--- src/rtl/mmm_top.sv ---
// 2x2 posit<4,0> matrix multiply by outer-product accumulation with exact fixed-point
// accumulators, round-to-nearest-even posit output and a two-row output drain.
module mmm_top (
  input  logic        clk,
  input  logic        rst,
  input  logic        valid_i,
  input  logic [17:0] data_i,
  output logic        valid_o,
  output logic [7:0]  data_o
);

  typedef enum logic [1:0] {
    S_IDLE = 2'd0,
    S_ROW0 = 2'd1,
    S_ROW1 = 2'd2
  } state_e;

  state_e             state_q;
  logic signed [15:0] acc_q [4];
  logic signed [15:0] acc_d [4];
  logic [3:0]         nar_q;
  logic [3:0]         nar_d;
  logic [15:0]        buf_q;
  logic [15:0]        buf_d;
  logic               valid_q;
  logic [7:0]         data_q;

  logic [3:0]         a_enc [2];
  logic [3:0]         b_enc [2];
  logic signed [5:0]  qa;
  logic signed [5:0]  qb;
  logic signed [15:0] prod;
  logic               pnar;
  logic               beat_first;
  logic               beat_last;

  assign beat_first = data_i[16];
  assign beat_last  = data_i[17];
  assign valid_o    = valid_q;
  assign data_o     = data_q;

  // Posit<4,0> value in quarters; NaR (1000) decodes to 0 and is flagged separately.
  function automatic logic signed [5:0] decode(input logic [3:0] enc);
    logic [3:0]        mag_e;
    logic signed [5:0] q;
    mag_e = enc[3] ? (~enc + 4'd1) : enc;
    case (mag_e[2:0])
      3'd0:    q = 6'sd0;
      3'd1:    q = 6'sd1;
      3'd2:    q = 6'sd2;
      3'd3:    q = 6'sd3;
      3'd4:    q = 6'sd4;
      3'd5:    q = 6'sd6;
      3'd6:    q = 6'sd8;
      default: q = 6'sd16;
    endcase
    return enc[3] ? -q : q;
  endfunction

  function automatic logic is_nar(input logic [3:0] enc);
    return enc == 4'b1000;
  endfunction

  // Accumulator is in sixteenths; thresholds are midpoints between representable
  // magnitudes, with ties resolved toward the even encoding.
  function automatic logic [3:0] round_posit(input logic signed [15:0] x, input logic nar);
    logic [15:0] mag;
    logic [2:0]  c;
    logic [3:0]  code;
    mag = x[15] ? 16'(-x) : 16'(x);
    if (mag == 16'd0)       c = 3'd0;
    else if (mag <= 16'd5)  c = 3'd1;
    else if (mag <= 16'd10) c = 3'd2;
    else if (mag <  16'd14) c = 3'd3;
    else if (mag <= 16'd20) c = 3'd4;
    else if (mag <  16'd28) c = 3'd5;
    else if (mag <= 16'd48) c = 3'd6;
    else                    c = 3'd7;
    code = {1'b0, c};
    if (x[15]) code = ~code + 4'd1;
    return nar ? 4'b1000 : code;
  endfunction

  always_comb begin
    a_enc[0] = data_i[3:0];
    a_enc[1] = data_i[7:4];
    b_enc[0] = data_i[11:8];
    b_enc[1] = data_i[15:12];
    qa    = 6'sd0;
    qb    = 6'sd0;
    prod  = 16'sd0;
    pnar  = 1'b0;
    nar_d = nar_q;
    buf_d = 16'h0000;
    for (int n = 0; n < 4; n++) begin
      acc_d[n] = acc_q[n];
    end
    for (int i = 0; i < 2; i++) begin
      for (int j = 0; j < 2; j++) begin
        qa   = decode(a_enc[i]);
        qb   = decode(b_enc[j]);
        prod = 16'(qa) * 16'(qb);
        pnar = is_nar(a_enc[i]) | is_nar(b_enc[j]);
        if (valid_i) begin
          if (beat_first) begin
            acc_d[i*2+j] = prod;
            nar_d[i*2+j] = pnar;
          end else begin
            acc_d[i*2+j] = acc_q[i*2+j] + prod;
            nar_d[i*2+j] = nar_q[i*2+j] | pnar;
          end
        end
        buf_d[(i*2+j)*4 +: 4] = round_posit(acc_d[i*2+j], nar_d[i*2+j]);
      end
    end
  end

  // The snapshot is taken from the post-beat sums so a new matrix may start
  // accumulating on the very next edge while the buffer drains.
  always_ff @(posedge clk) begin
    if (rst) begin
      for (int n = 0; n < 4; n++) begin
        acc_q[n] <= 16'sd0;
      end
      nar_q   <= 4'h0;
      buf_q   <= 16'h0000;
      state_q <= S_IDLE;
      valid_q <= 1'b0;
      data_q  <= 8'h00;
    end else begin
      for (int n = 0; n < 4; n++) begin
        acc_q[n] <= acc_d[n];
      end
      nar_q <= nar_d;
      case (state_q)
        S_ROW0: begin
          valid_q <= 1'b1;
          data_q  <= buf_q[7:0];
          state_q <= S_ROW1;
        end
        S_ROW1: begin
          valid_q <= 1'b1;
          data_q  <= buf_q[15:8];
          state_q <= S_IDLE;
        end
        default: begin
          valid_q <= 1'b0;
          data_q  <= 8'h00;
          state_q <= S_IDLE;
        end
      endcase
      if (valid_i && beat_last) begin
        buf_q   <= buf_d;
        state_q <= S_ROW0;
      end
    end
  end

endmodule

--- config.mk ---
export PLATFORM = asap7
export DESIGN_NAME = mmm_top
export DESIGN_NICKNAME = d
export VERILOG_FILES = /design/src/rtl/mmm_top.sv
export SDC_FILE = /design/constraint.sdc
export NUM_CORES = 1
export LEC_CHECK = 0
export BUFFER_PORTS_ARGS = -buffer_cell BUFx2_ASAP7_75t_R
export CORE_AREA = 1 1 23 23.2
export CORNER = BC
export CTS_CLUSTER_DIAMETER = 40
export DETAILED_ROUTE_END_ITERATION = 8
export DIE_AREA = 0 0 24 24.2
export PLACE_DENSITY = 0.7
export RECOVER_POWER = 50
export SLEW_MARGIN = 10
export SYNTH_ARGS = -nofsm -noshare
export SYNTH_HDL_FRONTEND = slang
export SYNTH_SLANG_ARGS = --single-unit
--- constraint.sdc ---
# times in ps, capacitances in fF
create_clock -name clk -period 2850 [get_ports clk]
set_input_delay 570 -clock clk [delete_from_list [all_inputs] [get_ports clk]]
set_output_delay 570 -clock clk [all_outputs]
set_load 1 [all_outputs]
==> impl_results.md, run 1 <==
* Total leakage power at 0.1585 uW
* Row cnt at 81
* Hold path depth at 1
* Unique masters post-synth at roughly 50
* Port buffer count at 29
* Number of synthesized register bits at 95
* Nets at 2,138
* Num ports at 30
* # Post-CTS Setup Buffers at 0
* All-Layer GR Usage at 0.1058
* Post-synthesis compound-gate area fraction at 0.3303
* Reg2Reg Depth at 31
* Main combinational cell family by area after synthesis: simple AND/OR/NAND/NOR gates
* CTS max path bufs at 2
* Die W at around 24 um
* Adder-cell area share of the yosys netlist at 0.07315
* Pre-CTS setup slack at around 1400 ps
* Post-cts hold buffer count at 0
* Setup Crit Path Kind: input pin to flip-flop
* Slowest stage delay, CP at between 50 and 60 ps
* Worst Path Required at 2893 ps
* Syn nets at approximately 2,200
* Clock Sinks at 95
* Core Footprint at 479.5 um^2
* Worst VDD drop at about 0.72 mV
* CTS tree: done
* GP Congestion at roughly 0.6
* Slew @ Worst Pin at around 300 ps
* RSZ-0062 raised after global routing: false
* Peak Freq at between 600 and 700 MHz
* Synthesized cell area at 238.4 um^2
* TritonCTS Buffers at 9
* Syn avg cell area at between 0.1 and 0.15 um^2
* Antenna Nets Post-Route at 0
* WP data arrival at approximately 1500 ps
* Synthesized instance count at 2,144
* Final Max Tran Viols at 0
* Pwr Density at ~2200 nW/um^2
* Syn-to-layout area delta at 0.02433%
* XOR/XNOR Fraction of Synth Area at 0.06024
* Type of the worst min-delay path: flip-flop to flip-flop
* Most frequent cells in the layout: 208 x AND2x2, 199 x INVx1, 186 x AO21x1
* Register area share after synthesis at 0.1162
* Most frequent cell on the critical path: FAx1
* First-pass GRT wire length at just over 8000 um
* Simple-gate share of the synthesized area at 0.3363
* GRT Residual Overflow at 0
* Root Driver: BUFx8
* Proportion of layout cells with a drive suffix above 1 at 0.3246
* Ant diodes at 0
* Area share of the largest cell type after synthesis at 0.1162
* DRC at 0
* CP max FO at 12
* Post_cts resized at 0
* Status: finished clean
* Die area at slightly below 600 um^2
* Worst rel slew slack at 0.06207
* Initial DRC count at between 400 and 500
* DR vias at between 15,000 and 20,000
* First-pass DRT Iterations at 4
* Worst setup EP type: flip-flop
* WL final at between 5000 and 6000 um
* Final HPWL DP at approximately 4000 um
* CP startpoint kind: input pin
* Drt wl/cell at 2.332 um
* CP max stage cell: FAx1
* Die height at around 24 um
* Fin crit share at 0.5052
* Hold slack at ~37 ps
* Number of warnings issued by yosys at 1
* Power, Total at approximately 520 uW
* Clock Latency Late Sink at about 48 ps
* Fin worst setup slack at 1410 ps
* Initial core utilization at 0.4972
* Drt via density at between 8 and 9
* Clk pin slew, worst setup/hold paths at approximately 16 ps
* Maximum capacitance violations at 0
* Setup_tns at 0 ps
* Setup violators final at 0
* # H-tree levels at 3
* Synth top area cells: DFFHQNx1 12%, AND2x2 7.6%, AO21x1 6.8%
* Final hold viol count at 0
* Post-synth top area cell: DFFHQNx1
* Period minus WS final at around 1400 ps
* Commonest non-fill, non-tap cell in the layout: AND2x2
* Layout fillers at 2,523
* Vias in the first global route at roughly 17,000
* Setup Skew at approximately 5.6 ps
* Largest net degree at the start of global routing at 72
==> cells by family after synthesis <==
family / Yosys count
flip-flops: 95
adder cells (fa/ha/maj): 94
AO/OA/AOI/OAI: 656
AND/OR/NAND/NOR: 861
XOR/XNOR: 89
buffers and inverters: 349
==> final timing paths <==
| check | start | to | slack, ps |
|---|---|---|---|
| worst max register to register | acc_q[1][0] | buf_q[5] | 2141 |
| worst max-delay path | data_i[14] | buf_q[5] | 1410 |
| worst min-delay path | buf_q[0] | buf_q[0] | 37 |
| worst min register to register | buf_q[0] | buf_q[0] | 37 |
==> routing by layer <==
layer | vias to the layer above | GRT usage | wire [um]
M7 | - | 0 | 0
M6 | 0 | 0 | 0
M5 | 0 | 0.01202 | 42
M4 | 43 | 0.02024 | 540
M3 | 1087 | 0.2131 | 2543
M2 | 10470 | 0.2666 | 2035
M1 | 7214 | - | -
==> state kept, by name (all words and copies together) (netlist names) <==
register and flops:
buf_q 16, state_q 2, acc_q 64, nar_q 4
data_o 8, valid_o 1
==> power by group <==
group / internal [uW] / leakage (uW) / switching (uW)
Combinational: 178 / 0.140 / 214
Sequential: 65.5 / 0.0154 / 15.7
Clock: 23.6 / 0.00270 / 23.4
Total: 267 / 0.159 / 253
==> cell type report <==
cell class / instances / area (um^2) / share of cell area
clock buffers: 11 / 2.245 / 0.009416
clock inverters: 5 / 1.312 / 0.005503
inverters: 207 / 9.244 / 0.03876
multi-input cells: 1700 / 190.7 / 0.7998
flip-flops and latches: 95 / 27.70 / 0.1162
well taps: 162 / 4.724 / 0.01981
repair buffers: 34 / 2.508 / 0.01052
==> through the flow <==
| stage | instances | area [um^2] | util |
|---|---|---|---|
| after floorplan | 2144 | 238.4 | - |
| after global placement | 2198 | 235.0 | 0.4902 |
| after detailed placement | 2198 | 235.0 | 0.4902 |
| after CTS | 2214 | 238.6 | 0.4976 |
| after global routing | 2214 | 238.5 | 0.4973 |
| final | 2214 | 238.5 | 0.4973 |
==> worst max-delay path, delay by kind of cell <==
| kind | cells | cell delay [ps] |
|---|---|---|
| AO/OA/AOI/OAI | 7 | 176 |
| XOR/XNOR | 2 | 50 |
| adder cells (fa/ha/maj) | 7 | 230 |
| buffers and inverters | 5 | 87 |
| AND/OR/NAND/NOR | 14 | 361 |
==> cells in the mapped netlist, drive strengths merged <==
cell      n
INV     207
OA21    102
FA       70
BUF     142
NAND2   150
OA22      9
AO21    188
AOI211   15
OAI22    22
AO211    10
OA33      2
MAJ      24
AO33      1
AND2    211
XNOR2    67
AO32     40
AO222     1
OA31     22
AND5     13
DFFHQN   95
AOI221    6
AOI21    48
OR5      12
NAND3     9
AO22      7
NOR2    128
AO221    18
OA211    67
NOR3     24
OAI21    63
AND4     53
XOR2     22
OA221     1
AND3     87
OR2      51
AO31     18
AOI22    16
OR3      86
OR4      37
No activity file was read; power rests on OpenSTA's default activity.
==> run 2: changes to the inputs <==
--- a/config.mk
+++ b/config.mk
@@ -11,7 +11,7 @@
 export CTS_CLUSTER_DIAMETER = 40
 export DETAILED_ROUTE_END_ITERATION = 8
 export DIE_AREA = 0 0 24 24.2
-export PLACE_DENSITY = 0.7
+export PLACE_DENSITY = 0.72
 export RECOVER_POWER = 50
 export SLEW_MARGIN = 10
 export SYNTH_ARGS = -nofsm -noshare
==> constraint.sdc (replaced) <==
# times in ps, capacitances in fF
create_clock -name clk -period 1260 [get_ports clk]
set_input_delay 252 -clock clk [delete_from_list [all_inputs] [get_ports clk]]
set_output_delay 252 -clock clk [all_outputs]
set_load 1 [all_outputs]
==> run 2 against run 1 <==
Compared with the run above:
- first-iteration DRC count rose by 12%
- design area fell by 0.25%
- routed wire length fell by 1.4%
- worst setup slack got worse by 1300 ps
- critical path depth rose by 3
- clock power rose by 100%
- non-clock buffer count rose by 1
- core utilization fell by 0.12 points
- sequential share of layout area barely moved
- flip-flop and latch count did not move
==> impl_results.md, run 2 (synthesis gave the netlist of run 1 again) <==
* Die area at 580.8 um^2
* Non-filler cells, final at between 2,000 and 2,500
* RSZ-0062 raised after global routing: false
* GRT Residual Overflow at 0
* Worst setup EP type: flip-flop
* Clk pin slew, worst setup/hold paths at about 15 ps
* All-Layer GR Usage at 0.1042
* Clock Latency Late Sink at roughly 46 ps
* Worst VDD drop at 1.672 mV
* Setup Crit Path Kind: input pin to flip-flop
* Most frequent cells in the layout: 208 x AND2x2, 199 x INVx1, 186 x AO21x1
* Worst rel slew slack at 0.2694
* Ant diodes at 0
* Final HPWL DP at between 3000 and 4000 um
* CP max stage cell: FAx1
* Port buffer count at 29
* Period minus WS final at between 1000 and 1500 ps
* Layout fillers at ~2,500
* Slew @ Worst Pin at approximately 230 ps
* DR vias at 18,880
* Num ports at 30
* Core Footprint at roughly 480 um^2
* WP data arrival at 1170 ps
* Hold slack at 37.53 ps
* Status: finished clean
* Post-DP Area at ~240 um^2
* Setup_tns at 0 ps
* Largest net degree at the start of global routing at 59
* Critical R2R Launch: acc_q[1][0]
* Most frequent cell on the critical path: FAx1
* Setup violators final at 0
* Row cnt at 81
* # Post-CTS Setup Buffers at 0
* Syn-to-layout area delta at -0.2265%
* Initial DRC count at 550
* Proportion of layout cells with a drive suffix above 1 at 0.3241
* Vias in the first global route at between 15,000 and 20,000
* Antenna Nets Post-Route at 0
* # H-tree levels at 3
* Worst Path Required at roughly 1300 ps
* Clock Sinks at 95
* CP startpoint kind: input pin
* TritonCTS Buffers at 9
* Root Driver: BUFx8
* Setup Skew at 3.800 ps
* FF+latch area at 27.70 um^2
* Footprint of the multi-input gates at 190.7 um^2
* CP startpoint: data_i[9]
* Maximum capacitance violations at 0
* Finished Cell Area at about 240 um^2
* Max FFs per register at between 60 and 70
* Drt wl/cell at between 2 and 2.5 um
* CP max FO at 16
* Pwr Density at 4894 nW/um^2
* Type of the worst min-delay path: flip-flop to flip-flop
* Peak Freq at about 880 MHz
* Nets at approximately 2,100
* Final hold viol count at 0
* Fin crit share at 0.9038
* CTS tree: done
* DRC at 0
* Drt via density at between 8 and 9
* Most flops, register: acc_q
* Die W at approximately 24 um
* CTS max path bufs at 2
* Post-layout util at 0.4961
* Die height at about 24 um
* Commonest non-fill, non-tap cell in the layout: AND2x2
* First-pass DRT Iterations at 4
* Total leakage power at ~0.16 uW
* Hold_sp: buf_q[1]
* Cell total after placement at ~2,200
* Slowest stage delay, CP at between 50 and 60 ps
* Post-cts hold buffer count at 0
* Initial core utilization at 0.4972
* Final Max Tran Viols at 0
* WL final at roughly 5100 um
* Post_cts resized at 0
* GP Congestion at about 0.61
* First-pass GRT wire length at around 8000 um
==> run 2: cell count changes in the layout (fill, tap and decap cells not counted), sizes merged <==
cell | before | now
BUF | 45 | 46
CKINVDC | 3 | 2
==> run 2: worst paths after layout <==
| path | end | slack (ps) | cells past startpoint |
|---|---|---|---|
| setup reg to reg | buf_q[5] | 550 | 31 |
| hold / removal | buf_q[1] | 38 | 1 |
| setup / recovery | buf_q[2] | 121 | 38 |
| hold reg to reg | buf_q[1] | 38 | 1 |
==> run 2: final cells by class <==
class | instances | area share
multi-input combinational | 1700 | 0.8016
sequential | 95 | 0.1165
inverter | 207 | 0.03880
tap | 162 | 0.01986
timing repair buffer | 35 | 0.01091
clock buffer | 11 | 0.008949
clock inverter | 4 | 0.003433
==> run 2: per-layer routing <==
metal | wire length (um) | vias to the layer above | global-route usage
M1 | - | 7215 | -
M2 | 1974 | 10490 | 0.2614
M3 | 2524 | 1136 | 0.2118
M4 | 548 | 46 | 0.01925
M5 | 43 | 2 | 0.01139
M6 | 0 | 0 | 0
M7 | 0 | - | 0
==> run 2: worst max-delay path: cells and delay by family <==
| kind | cells | cell delay [ps] |
|---|---|---|
| compound gates | 10 | 179 |
| xor+xnor | 2 | 43 |
| fa+ha+maj | 8 | 256 |
| buf+inv | 7 | 142 |
| simple gates | 11 | 285 |
==> run 2: per-stage QoR <==
stage	power (uW)	setup WS (ps)
2_1_floorplan	1011	162.4
3_3_place_gp	1056	112.2
3_5_place_dp	1068	96.95
4_1_cts	1160	150.3
5_1_grt	1206	93.26
6_report	1164	121.2
==> run 2: power by group <==
part	switching, uW	leakage (uW)	total (uW)	internal (uW)
Combinational	485	0.140	887	402
Clock	46.4	0.00223	93.8	47.4
Sequential	35.2	0.0154	184	148
==> run 3: changes to the inputs <==
--- a/config.mk
+++ b/config.mk
@@ -6,6 +6,7 @@
 export NUM_CORES = 1
 export LEC_CHECK = 0
 export BUFFER_PORTS_ARGS = -buffer_cell BUFx2_ASAP7_75t_R
+export CAP_MARGIN = 30
 export CORE_AREA = 1 1 23 23.2
 export CORNER = BC
 export CTS_CLUSTER_DIAMETER = 40
==> constraint.sdc (replaced) <==
# times in ps, capacitances in fF
create_clock -name clk -period 1260 [get_ports clk]
set_input_delay 0 -clock clk [delete_from_list [all_inputs] [get_ports clk]]
set_output_delay 0 -clock clk [all_outputs]
set_load 1 [all_outputs]
==> run 3 against run 2 <==
Compared with the run above:
- global-route usage about the same
- routed wire length up 0.22%
- clock skew is 0.49 ps higher
- largest cell class unchanged
- largest power group unchanged
==> impl_results.md, run 3 (synthesis gave the netlist of run 1 again) <==
* Most flops, register: acc_q
* Fin worst setup slack at about 390 ps
* Power, Total at approximately 1200 uW
* Setup_tns at 0 ps
* Final HPWL DP at just under 4000 um
* Status: finished clean
* Post_cts resized at 0
* Setup Skew at 4.291 ps
* Worst rel slew slack at 0.1508
* DRC at 0
* Period minus WS final at 866.9 ps
* TritonCTS Buffers at 9
* Finished Cell Area at ~240 um^2
* Most frequent cell on the critical path: FAx1
* Vias in the first global route at around 17,000
* All-Layer GR Usage at 0.1043
* CP startpoint kind: input pin
* FF+latch area at approximately 28 um^2
* Die W at between 20 and 25 um
* Commonest non-fill, non-tap cell in the layout: AND2x2
* Clk pin slew, worst setup/hold paths at ~17 ps
* Worst VDD drop at about 1.7 mV
* Max FFs per register at 64
* Setup Crit Path Kind: input pin to flip-flop
* Type of the worst min-delay path: input pin to flip-flop
* WP data arrival at 909 ps
* Row cnt at 81
* Setup violators final at 0
* Pre-CTS setup slack at about 350 ps
* Largest net degree at the start of global routing at 78
* Initial DRC count at about 400
* RR Endpoint: buf_q[5]
* R2R setup slack at between 500 and 600 ps
* Core Footprint at 479.5 um^2
* Hold endpoint: buf_q[6]
* Slowest stage delay, CP at about 59 ps
* Drt via density at 8.521
* CP max FO at 12
* Syn-to-layout area delta at -0.03062%
* Maximum capacitance violations at 0
* First-pass GRT wire length at between 8000 and 9000 um
* Hold path depth at 5
* Die height at around 24 um
* Critical R2R Launch: acc_q[1][0]
* Proportion of layout cells with a drive suffix above 1 at 0.3251
* RSZ-0062 raised after global routing: false
* Reg2Reg Depth at 31
* WL final at between 5000 and 6000 um
* GP Congestion at 0.6055
* Non-filler cells, final at 2,217
* CTS max path bufs at 2
* Root Driver: BUFx8
* Footprint of the multi-input gates at ~190 um^2
* Fin crit share at 0.6880
* Slew @ Worst Pin at 271.7 ps
* Die area at slightly below 600 um^2
* Initial core utilization at 0.4972
* Nets at about 2,100
* # H-tree levels at 3
* Worst setup EP type: flip-flop
* Peak Freq at ~1200 MHz
* CTS tree: done
* First-pass DRT Iterations at 4
* Cell total after placement at 2,199
* Antenna Nets Post-Route at 0
* CP max stage cell: FAx1
* Hold_sp: data_i[17]
* Clock Sinks at 95
* DR vias at approximately 19,000
* Final Max Tran Viols at 0
* Most frequent cells in the layout: 208 x AND2x2, 200 x INVx1, 186 x AO21x1
* Ant diodes at 0
* Post-DP Area at about 240 um^2
* Total leakage power at approximately 0.16 uW
* Pwr Density at between 4000 and 5000 nW/um^2
* Clock Latency Late Sink at ~47 ps
* Final hold viol count at 0
* Drt wl/cell at between 2 and 2.5 um
* Layout fillers at 2,525
* GRT Residual Overflow at 0
* Num ports at 30
* Worst Path Required at 1302 ps
* Port buffer count at 29
[run 3: changes by cell type in the layout (fill, tap and decap cells not counted), sizes merged]
cell and change:
BUF +2, INV +2, CKINVDC -1
[run 3: timing repair]
item / in CTS / in global routing
setup buffers: 0 / 0
endpoints found under the hold margin: 4 / 0
hold buffers: 2 / 0
[run 3: per-stage QoR]
stage	hold slack [ps]	utilization
6_report	5.599	0.4971
3_5_place_dp	30.42	0.4905
4_1_cts	1.824	0.4974
2_1_floorplan	9.688	-
5_1_grt	4.228	0.4971
3_3_place_gp	30.24	0.4902
[run 3: cell type report]
cell class                      count  area share
Clock buffer                       11    0.009421
Clock inverter                      5    0.003793
Inverter                          207     0.03873
Multi-Input combinational cell   1700      0.8003
Sequential cell                    95      0.1162
Tap cell                          162     0.01982
Timing Repair Buffer               37     0.01175
[run 3: routing by layer]
metal / wire (um) / global-route usage / part of all wire
M7: 0 / 0 / 0
M6: 2 / 0 / 0.00039
M5: 47 / 0.01383 / 0.0092
M4: 542 / 0.01852 / 0.11
M3: 2528 / 0.2121 / 0.50
M2: 1981 / 0.2601 / 0.39
[run 3: worst max path at each step]
stage,start,end,depth (start not counted)
2_1_floorplan,data_i[14],buf_q[5],38
3_3_place_gp,data_i[14],buf_q[5],35
3_5_place_dp,data_i[14],buf_q[5],35
4_1_cts,data_i[14],buf_q[5],35
5_1_grt,data_i[14],buf_q[5],35
6_report,data_i[14],buf_q[5],35
[run 3: critical path, delay by kind of cell]
family	cells	cell delay (ps)
adder cells (fa/ha/maj)	7	230
buffers and inverters	5	86
AND/OR/NAND/NOR	14	357
AO/OA/AOI/OAI	7	176
XOR/XNOR	2	50
[run 3: power by group]
part | internal, uW | total [uW] | switching, uW
clock network | 53.3 | 106 | 52.6
logic | 403 | 888 | 486
registers | 148 | 183 | 35.3
